File: src/rtl/seg_scan_driver_if.sv
// Value-load handshake between the display value source and the scan engine.
// The source drives value/dp and a one-cycle load strobe; the engine acks on commit.
interface seg_scan_driver_if;
    logic [15:0] value_in;
    logic        value_load;
    logic [3:0]  dp_in;
    logic        load_ack;

    modport master (
        output value_in,
        output value_load,
        output dp_in,
        input  load_ack
    );

    modport slave (
        input  value_in,
        input  value_load,
        input  dp_in,
        output load_ack
    );
endinterface

File: src/rtl/seg_scan_driver.sv
// Time-multiplexed scan engine for a 4-digit common-anode 7-segment display.
// Optional PWM brightness control is enabled with the SEG_BRIGHTNESS_EN macro.
module seg_scan_driver #(
    parameter int DIV   = 1000,
    parameter int GUARD = 8
) (
    input  logic              clk,
    input  logic              rst_n,
    seg_scan_driver_if.slave  bus,
    input  logic [3:0]        blank_in,
    input  logic              lzb_en,
`ifdef SEG_BRIGHTNESS_EN
    input  logic [3:0]        brightness,
`endif
    output logic [3:0]        an,
    output logic [6:0]        seg,
    output logic              dp,
    output logic [1:0]        digit_sel,
    output logic              frame_done
);

    localparam int CW = $clog2(DIV);
    localparam logic [CW-1:0] LAST    = CW'(DIV - 1);
    localparam logic [CW-1:0] GUARD_C = CW'(GUARD);

    logic [CW-1:0] pre_cnt;
    logic          tick;
    logic          wrap;
    logic          commit;
    logic [15:0]   disp_val;
    logic [15:0]   shadow_val;
    logic [3:0]    disp_dp;
    logic [3:0]    shadow_dp;
    logic          pending;
    logic [3:0]    nib;
    logic          lead_zero;
    logic          dark;
    logic [6:0]    glyph;
    logic          pwm_ok;
    logic          anode_on;

    assign tick   = (pre_cnt == LAST);
    assign wrap   = tick && (digit_sel == 2'd3);
    assign commit = wrap && pending;

    // Slot prescaler and digit index; the index advances once per slot.
    always_ff @(posedge clk or negedge rst_n) begin
        if (!rst_n) begin
            pre_cnt   <= '0;
            digit_sel <= 2'd0;
        end else if (tick) begin
            pre_cnt   <= '0;
            digit_sel <= digit_sel + 2'd1;
        end else begin
            pre_cnt   <= pre_cnt + 1'b1;
        end
    end

    // Shadow capture and frame-boundary commit; a load on the commit edge stays pending.
    always_ff @(posedge clk or negedge rst_n) begin
        if (!rst_n) begin
            disp_val     <= '0;
            disp_dp      <= '0;
            shadow_val   <= '0;
            shadow_dp    <= '0;
            pending      <= 1'b0;
            bus.load_ack <= 1'b0;
            frame_done   <= 1'b0;
        end else begin
            if (commit) begin
                disp_val <= shadow_val;
                disp_dp  <= shadow_dp;
            end
            if (bus.value_load) begin
                shadow_val <= bus.value_in;
                shadow_dp  <= bus.dp_in;
                pending    <= 1'b1;
            end else if (commit) begin
                pending    <= 1'b0;
            end
            bus.load_ack <= commit;
            frame_done   <= wrap;
        end
    end

    // Pick the current nibble and decide whether the digit is dark.
    always_comb begin
        nib       = 4'h0;
        lead_zero = 1'b0;
        unique case (digit_sel)
            2'd0: nib = disp_val[3:0];
            2'd1: begin
                nib       = disp_val[7:4];
                lead_zero = (disp_val[15:4] == 12'h000);
            end
            2'd2: begin
                nib       = disp_val[11:8];
                lead_zero = (disp_val[15:8] == 8'h00);
            end
            2'd3: begin
                nib       = disp_val[15:12];
                lead_zero = (disp_val[15:12] == 4'h0);
            end
        endcase
        dark = blank_in[digit_sel] | (lzb_en & lead_zero);
    end

    // Hex to active-low {g,f,e,d,c,b,a} glyph.
    always_comb begin
        glyph = 7'h7F;
        case (nib)
            4'h0: glyph = 7'h40;
            4'h1: glyph = 7'h79;
            4'h2: glyph = 7'h24;
            4'h3: glyph = 7'h30;
            4'h4: glyph = 7'h19;
            4'h5: glyph = 7'h12;
            4'h6: glyph = 7'h02;
            4'h7: glyph = 7'h78;
            4'h8: glyph = 7'h00;
            4'h9: glyph = 7'h10;
            4'hA: glyph = 7'h08;
            4'hB: glyph = 7'h03;
            4'hC: glyph = 7'h46;
            4'hD: glyph = 7'h21;
            4'hE: glyph = 7'h06;
            4'hF: glyph = 7'h0E;
            default: glyph = 7'h7F;
        endcase
    end

`ifdef SEG_BRIGHTNESS_EN
    localparam logic [31:0] DIV_U = 32'(DIV);

    logic [3:0]    phase;
    logic [CW+3:0] scaled;

    assign scaled = {pre_cnt, 4'b0000};

    // PWM phase = floor(pre_cnt*16/DIV) as a ladder of threshold compares.
    always_comb begin
        phase = 4'h0;
        for (int unsigned k = 1; k < 16; k++) begin
            if (32'(scaled) >= k * DIV_U) begin
                phase = 4'(k);
            end
        end
        pwm_ok = (phase <= brightness);
    end
`else
    assign pwm_ok = 1'b1;
`endif

    assign anode_on = (pre_cnt >= GUARD_C) && pwm_ok;

    // Registered pin drivers; dark digits force all cathodes and dp off.
    always_ff @(posedge clk or negedge rst_n) begin
        if (!rst_n) begin
            an  <= 4'hF;
            seg <= 7'h7F;
            dp  <= 1'b1;
        end else begin
            an  <= anode_on ? ~(4'b0001 << digit_sel) : 4'hF;
            seg <= dark ? 7'h7F : glyph;
            dp  <= dark | ~disp_dp[digit_sel];
        end
    end

endmodule
File: src/flat_wrapper.sv
// flat-port wrapper written by rule: the top's interface ports become plain ports
module seg_scan_driver_flat 
#(
    parameter int DIV   = 1000,
    parameter int GUARD = 8
)
  (clk, rst_n, blank_in, lzb_en, an, seg, dp, digit_sel, frame_done, bus_value_in, bus_value_load, bus_dp_in, bus_load_ack);
  seg_scan_driver_if bus_i ();
  input  logic clk;
  input  logic rst_n;
  input  logic [3:0] blank_in;
  input  logic lzb_en;
  output logic [3:0] an;
  output logic [6:0] seg;
  output logic dp;
  output logic [1:0] digit_sel;
  output logic frame_done;
  input wire logic [$bits(bus_i.value_in)-1:0] bus_value_in;
  input wire logic [$bits(bus_i.value_load)-1:0] bus_value_load;
  input wire logic [$bits(bus_i.dp_in)-1:0] bus_dp_in;
  output wire logic [$bits(bus_i.load_ack)-1:0] bus_load_ack;
  assign bus_i.value_in = bus_value_in;
  assign bus_i.value_load = bus_value_load;
  assign bus_i.dp_in = bus_dp_in;
  assign bus_load_ack = bus_i.load_ack;
  seg_scan_driver #(.DIV(DIV), .GUARD(GUARD)) u_core (.clk(clk), .rst_n(rst_n), .bus(bus_i), .blank_in(blank_in), .lzb_en(lzb_en), .an(an), .seg(seg), .dp(dp), .digit_sel(digit_sel), .frame_done(frame_done));
endmodule
File: config.mk
export PLATFORM = asap7
export DESIGN_NAME = seg_scan_driver_flat
export DESIGN_NICKNAME = d
export VERILOG_FILES = /design/src/rtl/seg_scan_driver_if.sv /design/src/rtl/seg_scan_driver.sv /design/src/flat_wrapper.sv
export SDC_FILE = /design/constraint.sdc
export NUM_CORES = 1
export LEC_CHECK = 0
export BUFFER_PORTS_ARGS = -buffer_cell BUFx2_ASAP7_75t_R
export CAP_MARGIN = 20
export CELL_PAD_IN_SITES_DETAIL_PLACEMENT = 1
export CELL_PAD_IN_SITES_GLOBAL_PLACEMENT = 1
export CORE_MARGIN = 1.2
export CORE_UTILIZATION = 35
export CORNER = WC
export CTS_CLUSTER_SIZE = 10
export DETAILED_ROUTE_END_ITERATION = 8
export PLACE_DENSITY = 0.74
export SYNTH_ARGS = -nofsm -noshare
export SYNTH_HDL_FRONTEND = slang
export SYNTH_SLANG_ARGS = --single-unit
File: constraint.sdc
# times in ps, capacitances in fF
create_clock -name clk -period 545 [get_ports clk]
set_input_delay 54.5 -clock clk [delete_from_list [all_inputs] [get_ports clk]]
set_output_delay 54.5 -clock clk [all_outputs]
set_load 2 [all_outputs]
==> summary.md, run 1 <==
## Run status
• **status** finished, final reports clean

## STA
• **worst slew pin tran** 271 ps
• **Final Cycle Share** 89.7%
• **worst-case setup margin in the final layout** 55.9 ps
• **Min Hold Slack** 0.817 ps
• **count of endpoints failing hold in the final timing report** 0
• **final setup TNS** 0 ps
• **Relative slew margins** 15.4%
• **minimum period implied by the final worst setup slack** 489 ps
• **RSZ-0062 raised after global routing** no
• **Finish-stage setup viols** 0
• **pins over their slew limit** 0
• **Peak Freq** 2040 MHz
• **clk_skew** 5.60 ps

## Logic synthesis
• **Primary FF master, synth** DFFASRHQNx1
• **sequential-to-total area share from yosys stat** 51.1%
• **most used standard cell by instance count after synthesis** DFFASRHQNx1
• **most frequent cells after synthesis** DFFASRHQNx1, AND2x2, AO21x1
• **fraction of synthesis flops using an asynchronous set or reset pin** 100%
• **total number of yosys warnings** 1
• **flip-flop and latch count after synthesis** 67
• **synth unique cells** 34
• **cell area after technology mapping** 49.7 um2
• **mean area per synthesized cell** 0.163 um2
• **main area contributors after synthesis** DFFASRHQNx1, AND2x2, AO21x1
• **post-synthesis cell type with the largest combined area** DFFASRHQNx1
• **portion of synthesized cell area occupied by the leading cell type** 51.1%
• **cells after synthesis** 304

## Cells and area
• **Antenna Diode Count** 0
• **Finished Layout Cells** 525
• **cell area after layout** 60.5 um2
• **final net count** 463
• **share of final-layout standard cells stronger than drive strength 1** 36.9%
• **area delta synth->final** 21.7%

## Clocking
• **insertion delay to the later sink of the worst-skew pair** 90 ps
• **number of setup buffers added after CTS** 0
• **sinks on the clock net** 67
• **Root Buffer** BUFx4
• **maximum clock insertion buffer count** 2
• **TritonCTS clock tree** done
• **Num CTS Buffers** 9
• **clock slew at reported path FFs** 32 ps
• **maximum level of the CTS H-tree** 3
• **CTS-repair resized insts** 0

## Floorplanning
• **DIE WIDTH** 14.3 um
• **I/O pin count** 44
• **die area** 205 um2
• **number of placement rows** 43
• **Die Y** 14.3 um
• **effective utilization at floorplan** 36.2%
• **core box area** 137 um2

## Routing
• **drt first pass iters** 3
• **WL M4** 47 um
• **wirelength, routed** 875 um
• **DR WL M3** 414 um
• **Remaining DRCs** 0
• **length of routed wiring on M2** 368 um
• **number of design-rule violations left by the first detailed-router iteration** 59
• **detailed-route via count** 3150
• **ANT nets after route** 0
• **Avg WL per Cell** 1.67 um
• **Via density** 6.00

## GRT
• **overflow left after global routing** 0
• **largest net degree at the start of global routing** 50
• **global routing usage summed across all routing layers** 5.45%
• **wire length of the first global-routing pass** 1.47 mm
• **via count of the first global-routing pass** 3123

## Setup path
• **arrival time of the worst setup path** 549 ps
• **maximum fanout along the worst path** 12
• **required time of the critical path** 605 ps
• **classification of the worst setup path** flip-flop to flip-flop
• **crit end category** flip-flop
• **CP Launch Type** flip-flop

## Pwr
• **Leakage Power** 0.641 uW
• **power density over the cells** 3010 mW/mm2
• **Worst IR Drop VDD** 1.12 mV

## Placement
• **cell area after placement** 57.3 um2
• **number of placed instances with taps included** 490
• **# port buffers** 43
• **gpl congestion** 0.546
• **HPWL Detailed** 650 um
• **Post-Place Setup Slack** 61.1 ps

## Min path
• **Min-Delay Path Class** input pin to asynchronous set/reset pin

## Flow run
• **max_cap viols** 0

## cells in the final DEF, fill, tap and decap left out, types with 2 or more instances in the layout
master,count
OAI21x1,7
AO221x1,6
DFFASRHQNx1,67
AOI21x1,18
AOI211x1,6
OR4x1,2
AND2x4,10
NOR2x1,22
OR3x1,11
BUFx4,9
INVx1,22
BUFx2,67
AND3x1,3
OA211x2,11
INVx4,2
AND5x1,2
BUFx8,2
OR2x2,6
AND2x2,28
TIEHIx1,67
XNOR2x2,2
NAND2x1,11
XOR2x2,4
OA21x2,4
BUFx3,3
AND4x1,4
AO211x2,7
AO21x1,27
## per-layer routing
metal | part of all wire, % | vias up | global-route usage [%]
M2 | 42 | 1773 | 12.1
M1 | - | 1233 | -
M6 | 0 | 0 | 0
M5 | 5.0 | 0 | 2.72
M3 | 47 | 110 | 10.4
M4 | 5.4 | 34 | 1.60
M7 | 0 | - | 0
## sequential cells by signal, indices dropped and copies added, names as in the netlist
register             count
u_core.an                4
u_core.bus.load_ack      1
u_core.digit_sel         2
u_core.disp_dp           4
u_core.disp_val         16
u_core.dp                1
u_core.frame_done        1
u_core.pending           1
u_core.pre_cnt          10
u_core.seg               7
u_core.shadow_dp         4
u_core.shadow_val       16
## final timing paths
| path | from | end | slack (ps) | depth (start not counted) |
|---|---|---|---|---|
| max in group asynchronous | rst_n | u_core.disp_dp[2] | 367 | 2 |
| min reg2reg | u_core.shadow_val[3] | u_core.disp_val[3] | 81 | 1 |
| min in group clk | bus_dp_in[3] | u_core.shadow_dp[3] | 15 | 3 |
| max reg2reg | u_core.digit_sel[1] | u_core.seg[2] | 56 | 5 |
| min | rst_n | u_core.shadow_val[14] | 0.8 | 1 |
| max | u_core.digit_sel[1] | u_core.seg[2] | 56 | 5 |
## timing repair
item / 4_1_cts / 5_1_grt
hold buffers: 20 / 0
endpoints found under the hold margin: 20 / 0
endpoints found under the setup margin: 0 / 0
## metrics by stage
stage	total power, uW	util (%)
floorplan	96.1	-
global placement	102	41.7
detailed placement	103	41.7
CTS	184	44.0
global route	189	44.0
finish	182	44.0
## report_power, final
group	leakage, uW	switching (uW)	internal [uW]
clock network	0.0296	39.0	40.8
registers	0.148	3.01	81.2
logic	0.464	9.55	7.87
## cell type report
| cell class | count | area, um2 |
|---|---|---|
| sequential | 67 | 25.4 |
| tap | 86 | 2.51 |
| fill | 836 | 76.8 |
| clock inverter | 3 | 0.248 |
| multi-input combinational | 198 | 21.8 |
| timing repair buffer | 70 | 5.15 |
| inverter | 22 | 0.962 |
| clock buffer | 12 | 1.47 |
| tie | 67 | 2.93 |
## critical path, cell delays in order, from the launching register on
cell         delay (ps)
DFFASRHQNx1         127
INVx1                82
OA211x2              96
NOR2x1               62
AND4x1               62
OR3x1                27
## cell families (layout without fill, tap and decap cells)
logic type | Yosys count | count (layout) | synth area share (%)
simple gates | 104 | 104 | 20.2
buf+inv | 38 | 107 | 4.90
other cells | 1 | 67 | 0.0881
compound gates | 87 | 87 | 21.5
flops | 67 | 67 | 51.1
xor+xnor | 6 | 6 | 1.94
fa+ha+maj | 1 | 1 | 0.264
No activity file was read; power rests on OpenSTA's default activity.
==> run 2: changes to the inputs <==
GPL_TIMING_DRIVEN = 0   (was not set)
==> run 2 against run 1 <==
Against the previous run: critical endpoint is now u_core.disp_val[14]; worst setup slack improved by 11 ps; total power increased by 0.41%; combinational power increased by 9%; largest cell class unchanged.
==> summary.md, run 2 (synthesis gave the netlist of run 1 again) <==
## STA
• **Relative slew margins** 63.8%, +48 points
• **RSZ-0062 raised after global routing** no
• **Peak Freq** 2090 MHz, +2.3%
• **Final Cycle Share** 87.7%, -2.0 points
• **Min Hold Slack** 4.82 ps, +4.01 ps
• **pins over their slew limit** 0, unchanged
• **Finish-stage setup viols** 0, unchanged
• **minimum period implied by the final worst setup slack** 478 ps, -10.9 ps
• **count of endpoints failing hold in the final timing report** 0, unchanged
• **clk_skew** 6.76 ps, +1.16 ps
• **worst slew pin tran** 116 ps, -155 ps
• **final setup TNS** 0 ps, unchanged

## Placement
• **# port buffers** 43, unchanged
• **gpl congestion** 0.552, +1.2%
• **HPWL Detailed** 703 um, +8.1%

## Setup path
• **CP Launch Type** flip-flop
• **worst reg2reg path depth** 7, +2
• **arrival time of the worst setup path** 538 ps, -11 ps
• **startpoint of the lowest-slack register-to-register path** u_core.pre_cnt[0]
• **required time of the critical path** 605 ps, about the same
• **crit end category** flip-flop
• **Setup crit start** u_core.pre_cnt[0]
• **timing endpoint of the critical path** u_core.disp_val[14]
• **slack of the worst reg-to-reg path** 67 ps, +11 ps
• **Reg-to-Reg End** u_core.disp_val[14]
• **maximum fanout along the worst path** 10, -2
• **classification of the worst setup path** flip-flop to flip-flop

## Cells and area
• **fill cell instance count of the final layout** 838, +0.24%
• **share of final-layout standard cells stronger than drive strength 1** 39.0%, +2.1 points
• **registers with the highest flip-flop counts** u_core.disp_val (16), u_core.shadow_val (16), u_core.pre_cnt (10)
• **area delta synth->final** 25.3%
• **most common library cell in the layout ignoring fill and taps** BUFx2
• **utilization after layout** 45.3%, +1.3 points
• **final net count** 477, +3.0%
• **Antenna Diode Count** 0, unchanged
• **leading cell types in the layout, fill and taps excluded** BUFx2, DFFASRHQNx1, TIEHIx1, AND2x2, AO21x1

## Routing
• **Avg WL per Cell** 1.68 um, +0.56%
• **WL M4** 52 um, +11%
• **wirelength, routed** 905 um, +3.4%
• **number of design-rule violations left by the first detailed-router iteration** 69, +17%
• **detailed-route via count** 3225, +2.4%
• **DR WL M3** 442 um, +6.8%
• **Via density** 5.97, -0.46%
• **Remaining DRCs** 0, unchanged
• **ANT nets after route** 0, unchanged
• **drt first pass iters** 3, unchanged
• **length of routed wiring on M2** 369 um, +0.27%

## Pwr
• **power density over the cells** 2940 mW/mm2, -2.5%
• **Leakage Power** 0.683 uW, +6.6%
• **Worst IR Drop VDD** 1.18 mV, +5.4%

## Clocking
• **clock slew at reported path FFs** 34 ps, about the same
• **insertion delay to the later sink of the worst-skew pair** 93 ps, +3 ps
• **number of setup buffers added after CTS** 0, unchanged
• **sinks on the clock net** 67, unchanged
• **Root Buffer** BUFx4
• **TritonCTS clock tree** done
• **maximum clock insertion buffer count** 2, unchanged
• **Num CTS Buffers** 9, unchanged
• **maximum level of the CTS H-tree** 3, unchanged

## Flow run
• **max_cap viols** 0, unchanged

## Floorplanning
• **number of placement rows** 43, unchanged
• **DIE WIDTH** 14.3 um, unchanged
• **core box area** 137 um2, unchanged
• **I/O pin count** 44, unchanged
• **effective utilization at floorplan** 36.2%, unchanged
• **die area** 205 um2, unchanged
• **Die Y** 14.3 um, unchanged

## GRT
• **wire length of the first global-routing pass** 1.51 mm, +2.8%
• **overflow left after global routing** 0, unchanged
• **via count of the first global-routing pass** 3179, +1.8%
• **largest net degree at the start of global routing** 32, -36%
• **global routing usage summed across all routing layers** 5.58%, +0.13 points

## Run status
• **status** finished, final reports clean

## Min path
• **Min-Delay Path Class** input pin to asynchronous set/reset pin

run 2: changes by cell type in the layout (fill, tap and decap cells not counted):
cell / delta
BUFx10: -1
BUFx12f: +1
BUFx16f: +2
BUFx2: +9
BUFx3: +1
BUFx6f: +1
INVx4: +1
INVx5: +1
run 2: metrics by stage:
stage	cell area (um2)	total power, uW	cells	setup slack (ps)
after floorplan	52.6	96.1	370	93.2
after global placement	58.2	103	499	76.4
after detailed placement	58.9	104	501	71.6
after CTS	62.2	184	539	65.4
after global routing	62.2	189	540	52.6
final	62.2	183	540	66.8
run 2: worst max-delay path, stage by stage, from the launching register on:
cell         delay (ps)
DFFASRHQNx1         117
OR3x2                77
OR5x1                80
BUFx6f               38
OR2x6                49
BUFx12f              33
AND2x4               30
AOI21x1              18
run 2: cell type report:
class / instances / area (um2) / share of cell area [%]
buffer: 16 / 1.47 / 2.37
clock buffer: 11 / 1.27 / 2.04
clock inverter: 5 / 0.437 / 0.703
inverter: 22 / 0.962 / 1.55
multi-input combinational: 198 / 21.8 / 35.0
sequential: 67 / 25.4 / 40.8
tap: 86 / 2.51 / 4.03
tie: 67 / 2.93 / 4.71
timing repair buffer: 68 / 5.47 / 8.78
run 2: power by group:
group          switching [uW]  internal (uW)
Clock                    42.4           36.5
Combinational            9.91           9.17
Sequential               3.08           81.1
Total                    55.4            127
run 2: worst min path at each step:
stage	start	end	slack [ps]	depth (start not counted)
final	rst_n	u_core.dp	5	3
after global routing	rst_n	u_core.dp	4	3
after CTS	bus_value_load	u_core.shadow_val[15]	2	3
after detailed placement	rst_n	u_core.shadow_val[12]	63	1
after global placement	u_core.shadow_dp[2]	u_core.disp_dp[2]	86	1
after floorplan	rst_n	u_core.an[0]	12	0
run 2: metal layers:
layer / GRT usage [%] / vias to the layer above / share of wire (%)
M1: - / 1262 / -
M2: 11.9 / 1818 / 41
M3: 11.1 / 114 / 49
M4: 1.54 / 31 / 5.7
M5: 2.80 / 0 / 4.4
M6: 0 / 0 / 0
M7: 0 / - / 0
run 2: timing repair:
action / CTS / global route
gates resized for setup: 0 / 0
hold endpoints to repair: 31 / 1
hold buffers: 22 / 1
==> run 3: changes to the inputs <==
PLACE_DENSITY = 0.66   (was 0.74)
==> run 3 against run 2 <==
Against the previous run: critical path type unchanged; highest routed layer unchanged; total power shrank 0.73%; clock power shrank 2%; critical endpoint is now u_core.disp_val[12]; die area is the same; routed wire length grew 3.3%; global-route usage grew 0.32 points; hold slack gained 0.51 ps; sequential share of layout area grew 0.11 points; worst setup slack lost 4.3 ps; critical path depth is the same; clock-buffer cell count grew 3.
==> summary.md, run 3 (synthesis gave the netlist of run 1 again) <==
## STA
• **pins over their slew limit** 0, unchanged
• **RSZ-0062 raised after global routing** no
• **Relative slew margins** 64.8%, +0.95 points
• **minimum period implied by the final worst setup slack** 482 ps, +4.32 ps
• **Finish-stage setup viols** 0, unchanged
• **Final Cycle Share** 88.5%, +0.79 points
• **count of endpoints failing hold in the final timing report** 0, unchanged
• **Peak Freq** 2070 MHz, -0.90%
• **worst slew pin tran** 113 ps, -3.05 ps
• **final setup TNS** 0 ps, unchanged
• **clk_skew** 6.86 ps, +0.102 ps
• **Min Hold Slack** 5.33 ps, +0.506 ps

## GRT
• **via count of the first global-routing pass** 3260, +2.5%
• **overflow left after global routing** 0, unchanged
• **wire length of the first global-routing pass** 1.56 mm, +3.1%
• **largest net degree at the start of global routing** 28, -13%
• **global routing usage summed across all routing layers** 5.90%, +0.32 points

## Pwr
• **Net Sw Frac** 27.9%, -2.4 points
• **internal portion of total power** 130 uW, +2.7%
• **Leakage Power** 0.681 uW, -0.33%
• **power consumption** 182 uW, -0.73%
• **Clk network pwr share** 42.7%, -0.5 points
• **Sw Pwr** 50.7 uW, -8.5%
• **power density over the cells** 2920 mW/mm2, -0.47%
• **power share of the combinational group** 10.8%, about the same
• **power share of the sequential group** 46.5%, +0.4 points
• **Worst IR Drop VDD** 1.17 mV, -0.42%

## Flow run
• **max_cap viols** 0, unchanged

## Clocking
• **number of setup buffers added after CTS** 0, unchanged
• **Root Buffer** BUFx4
• **Num CTS Buffers** 9, unchanged
• **insertion delay to the later sink of the worst-skew pair** 93 ps, about the same
• **sinks on the clock net** 67, unchanged
• **maximum level of the CTS H-tree** 3, unchanged
• **maximum clock insertion buffer count** 2, unchanged
• **TritonCTS clock tree** done
• **clock slew at reported path FFs** 32 ps, -2 ps

## Routing
• **drt first pass iters** 3, unchanged
• **Avg WL per Cell** 1.74 um, +3.7%
• **Remaining DRCs** 0, unchanged
• **detailed-route via count** 3260, +1.1%
• **Via density** 6.06, +1.5%
• **number of design-rule violations left by the first detailed-router iteration** 123, +78%
• **ANT nets after route** 0, unchanged
• **wirelength, routed** 935 um, +3.3%

## Cells and area
• **share of final-layout standard cells stronger than drive strength 1** 38.7%, -0.27 points
• **Antenna Diode Count** 0, unchanged
• **final net count** 476, -0.21%
• **registers with the highest flip-flop counts** u_core.disp_val (16), u_core.shadow_val (16), u_core.pre_cnt (10)
• **area delta synth->final** 25.0%
• **most common library cell in the layout ignoring fill and taps** BUFx2
• **utilization after layout** 45.2%, -0.12 points
• **leading cell types in the layout, fill and taps excluded** BUFx2, DFFASRHQNx1, TIEHIx1, AND2x2, AO21x1

## Placement
• **# port buffers** 43, unchanged
• **gpl congestion** 0.542, -1.9%
• **HPWL Detailed** 703 um, about the same

## Setup path
• **crit end category** flip-flop
• **CP Launch Type** flip-flop
• **classification of the worst setup path** flip-flop to flip-flop
• **required time of the critical path** 604 ps, about the same
• **arrival time of the worst setup path** 541 ps, +3 ps
• **maximum fanout along the worst path** 10, unchanged

## Floorplanning
• **I/O pin count** 44, unchanged
• **core box area** 137 um2, unchanged
• **number of placement rows** 43, unchanged
• **die area** 205 um2, unchanged
• **DIE WIDTH** 14.3 um, unchanged
• **Die Y** 14.3 um, unchanged
• **effective utilization at floorplan** 36.2%, unchanged

## Min path
• **Min-Delay Path Class** input pin to flip-flop

## Run status
• **status** finished, final reports clean

run 3: power groups by stage:
stage	clock, uW	sequential (uW)	combinational (uW)
6_report	77.6	84.5	19.5
5_1_grt	83.3	84.7	21.0
4_1_cts	79.4	84.6	19.6
3_5_place_dp	0	86.6	17.5
3_3_place_gp	0	86.7	16.1
2_1_floorplan	0	86.1	9.93
run 3: final cells by class:
cell class / instances / area, um2
repair buffers: 67 / 5.39
multi-input cells: 198 / 21.8
clock buffers: 14 / 1.55
fillers: 906 / 75.2
plain buffers: 16 / 1.47
inverters: 22 / 0.962
well taps: 86 / 2.51
flip-flops and latches: 67 / 25.4
clock inverters: 1 / 0.0729
tie cells: 67 / 2.93
run 3: per-layer routing:
layer  up-vias  track usage [%]  part of all wire, %  wire [um]
M5           0             2.72                  3.9         36
M1        1259                -                    -          -
M3         122             11.3                   47        436
M7           -                0                    0          0
M4          31             1.75                  5.7         53
M2        1848             13.1                   44        408
M6           0                0                    0          0
run 3: worst paths after layout:
path	startpoint	end	slack, ps	cells past startpoint
worst max register to register	u_core.pre_cnt[0]	u_core.disp_val[12]	63	7
worst max-delay path	u_core.pre_cnt[0]	u_core.disp_val[12]	63	7
max in group asynchronous	rst_n	u_core.seg[3]	446	3
min in group asynchronous	rst_n	u_core.disp_val[9]	8	3
worst min-delay path	bus_value_load	u_core.shadow_val[15]	5	3
worst min register to register	u_core.shadow_dp[3]	u_core.disp_dp[3]	81	1
run 3: metrics by stage:
stage | cells | cell area [um2] | worst slack, ps
after floorplan | 370 | 52.6 | 93.2
after global routing | 538 | 62.1 | 50.7
final | 538 | 62.1 | 62.5
after detailed placement | 501 | 58.9 | 66.9
after global placement | 499 | 58.2 | 72.5
after CTS | 538 | 62.1 | 66.0
run 3: what timing repair did:
item | in CTS | in global routing
gates resized for setup | 0 | 0
hold buffers | 22 | 0
endpoints found under the hold margin | 34 | 0
endpoints found under the setup margin | 0 | 0
run 3: worst max-delay path, cell delays in order, from the launching register on:
cell         delay (ps)
DFFASRHQNx1         116
OR3x2                77
OR5x1                81
BUFx6f               39
OR2x6                49
BUFx12f              33
AND2x4               30
AOI21x1              17
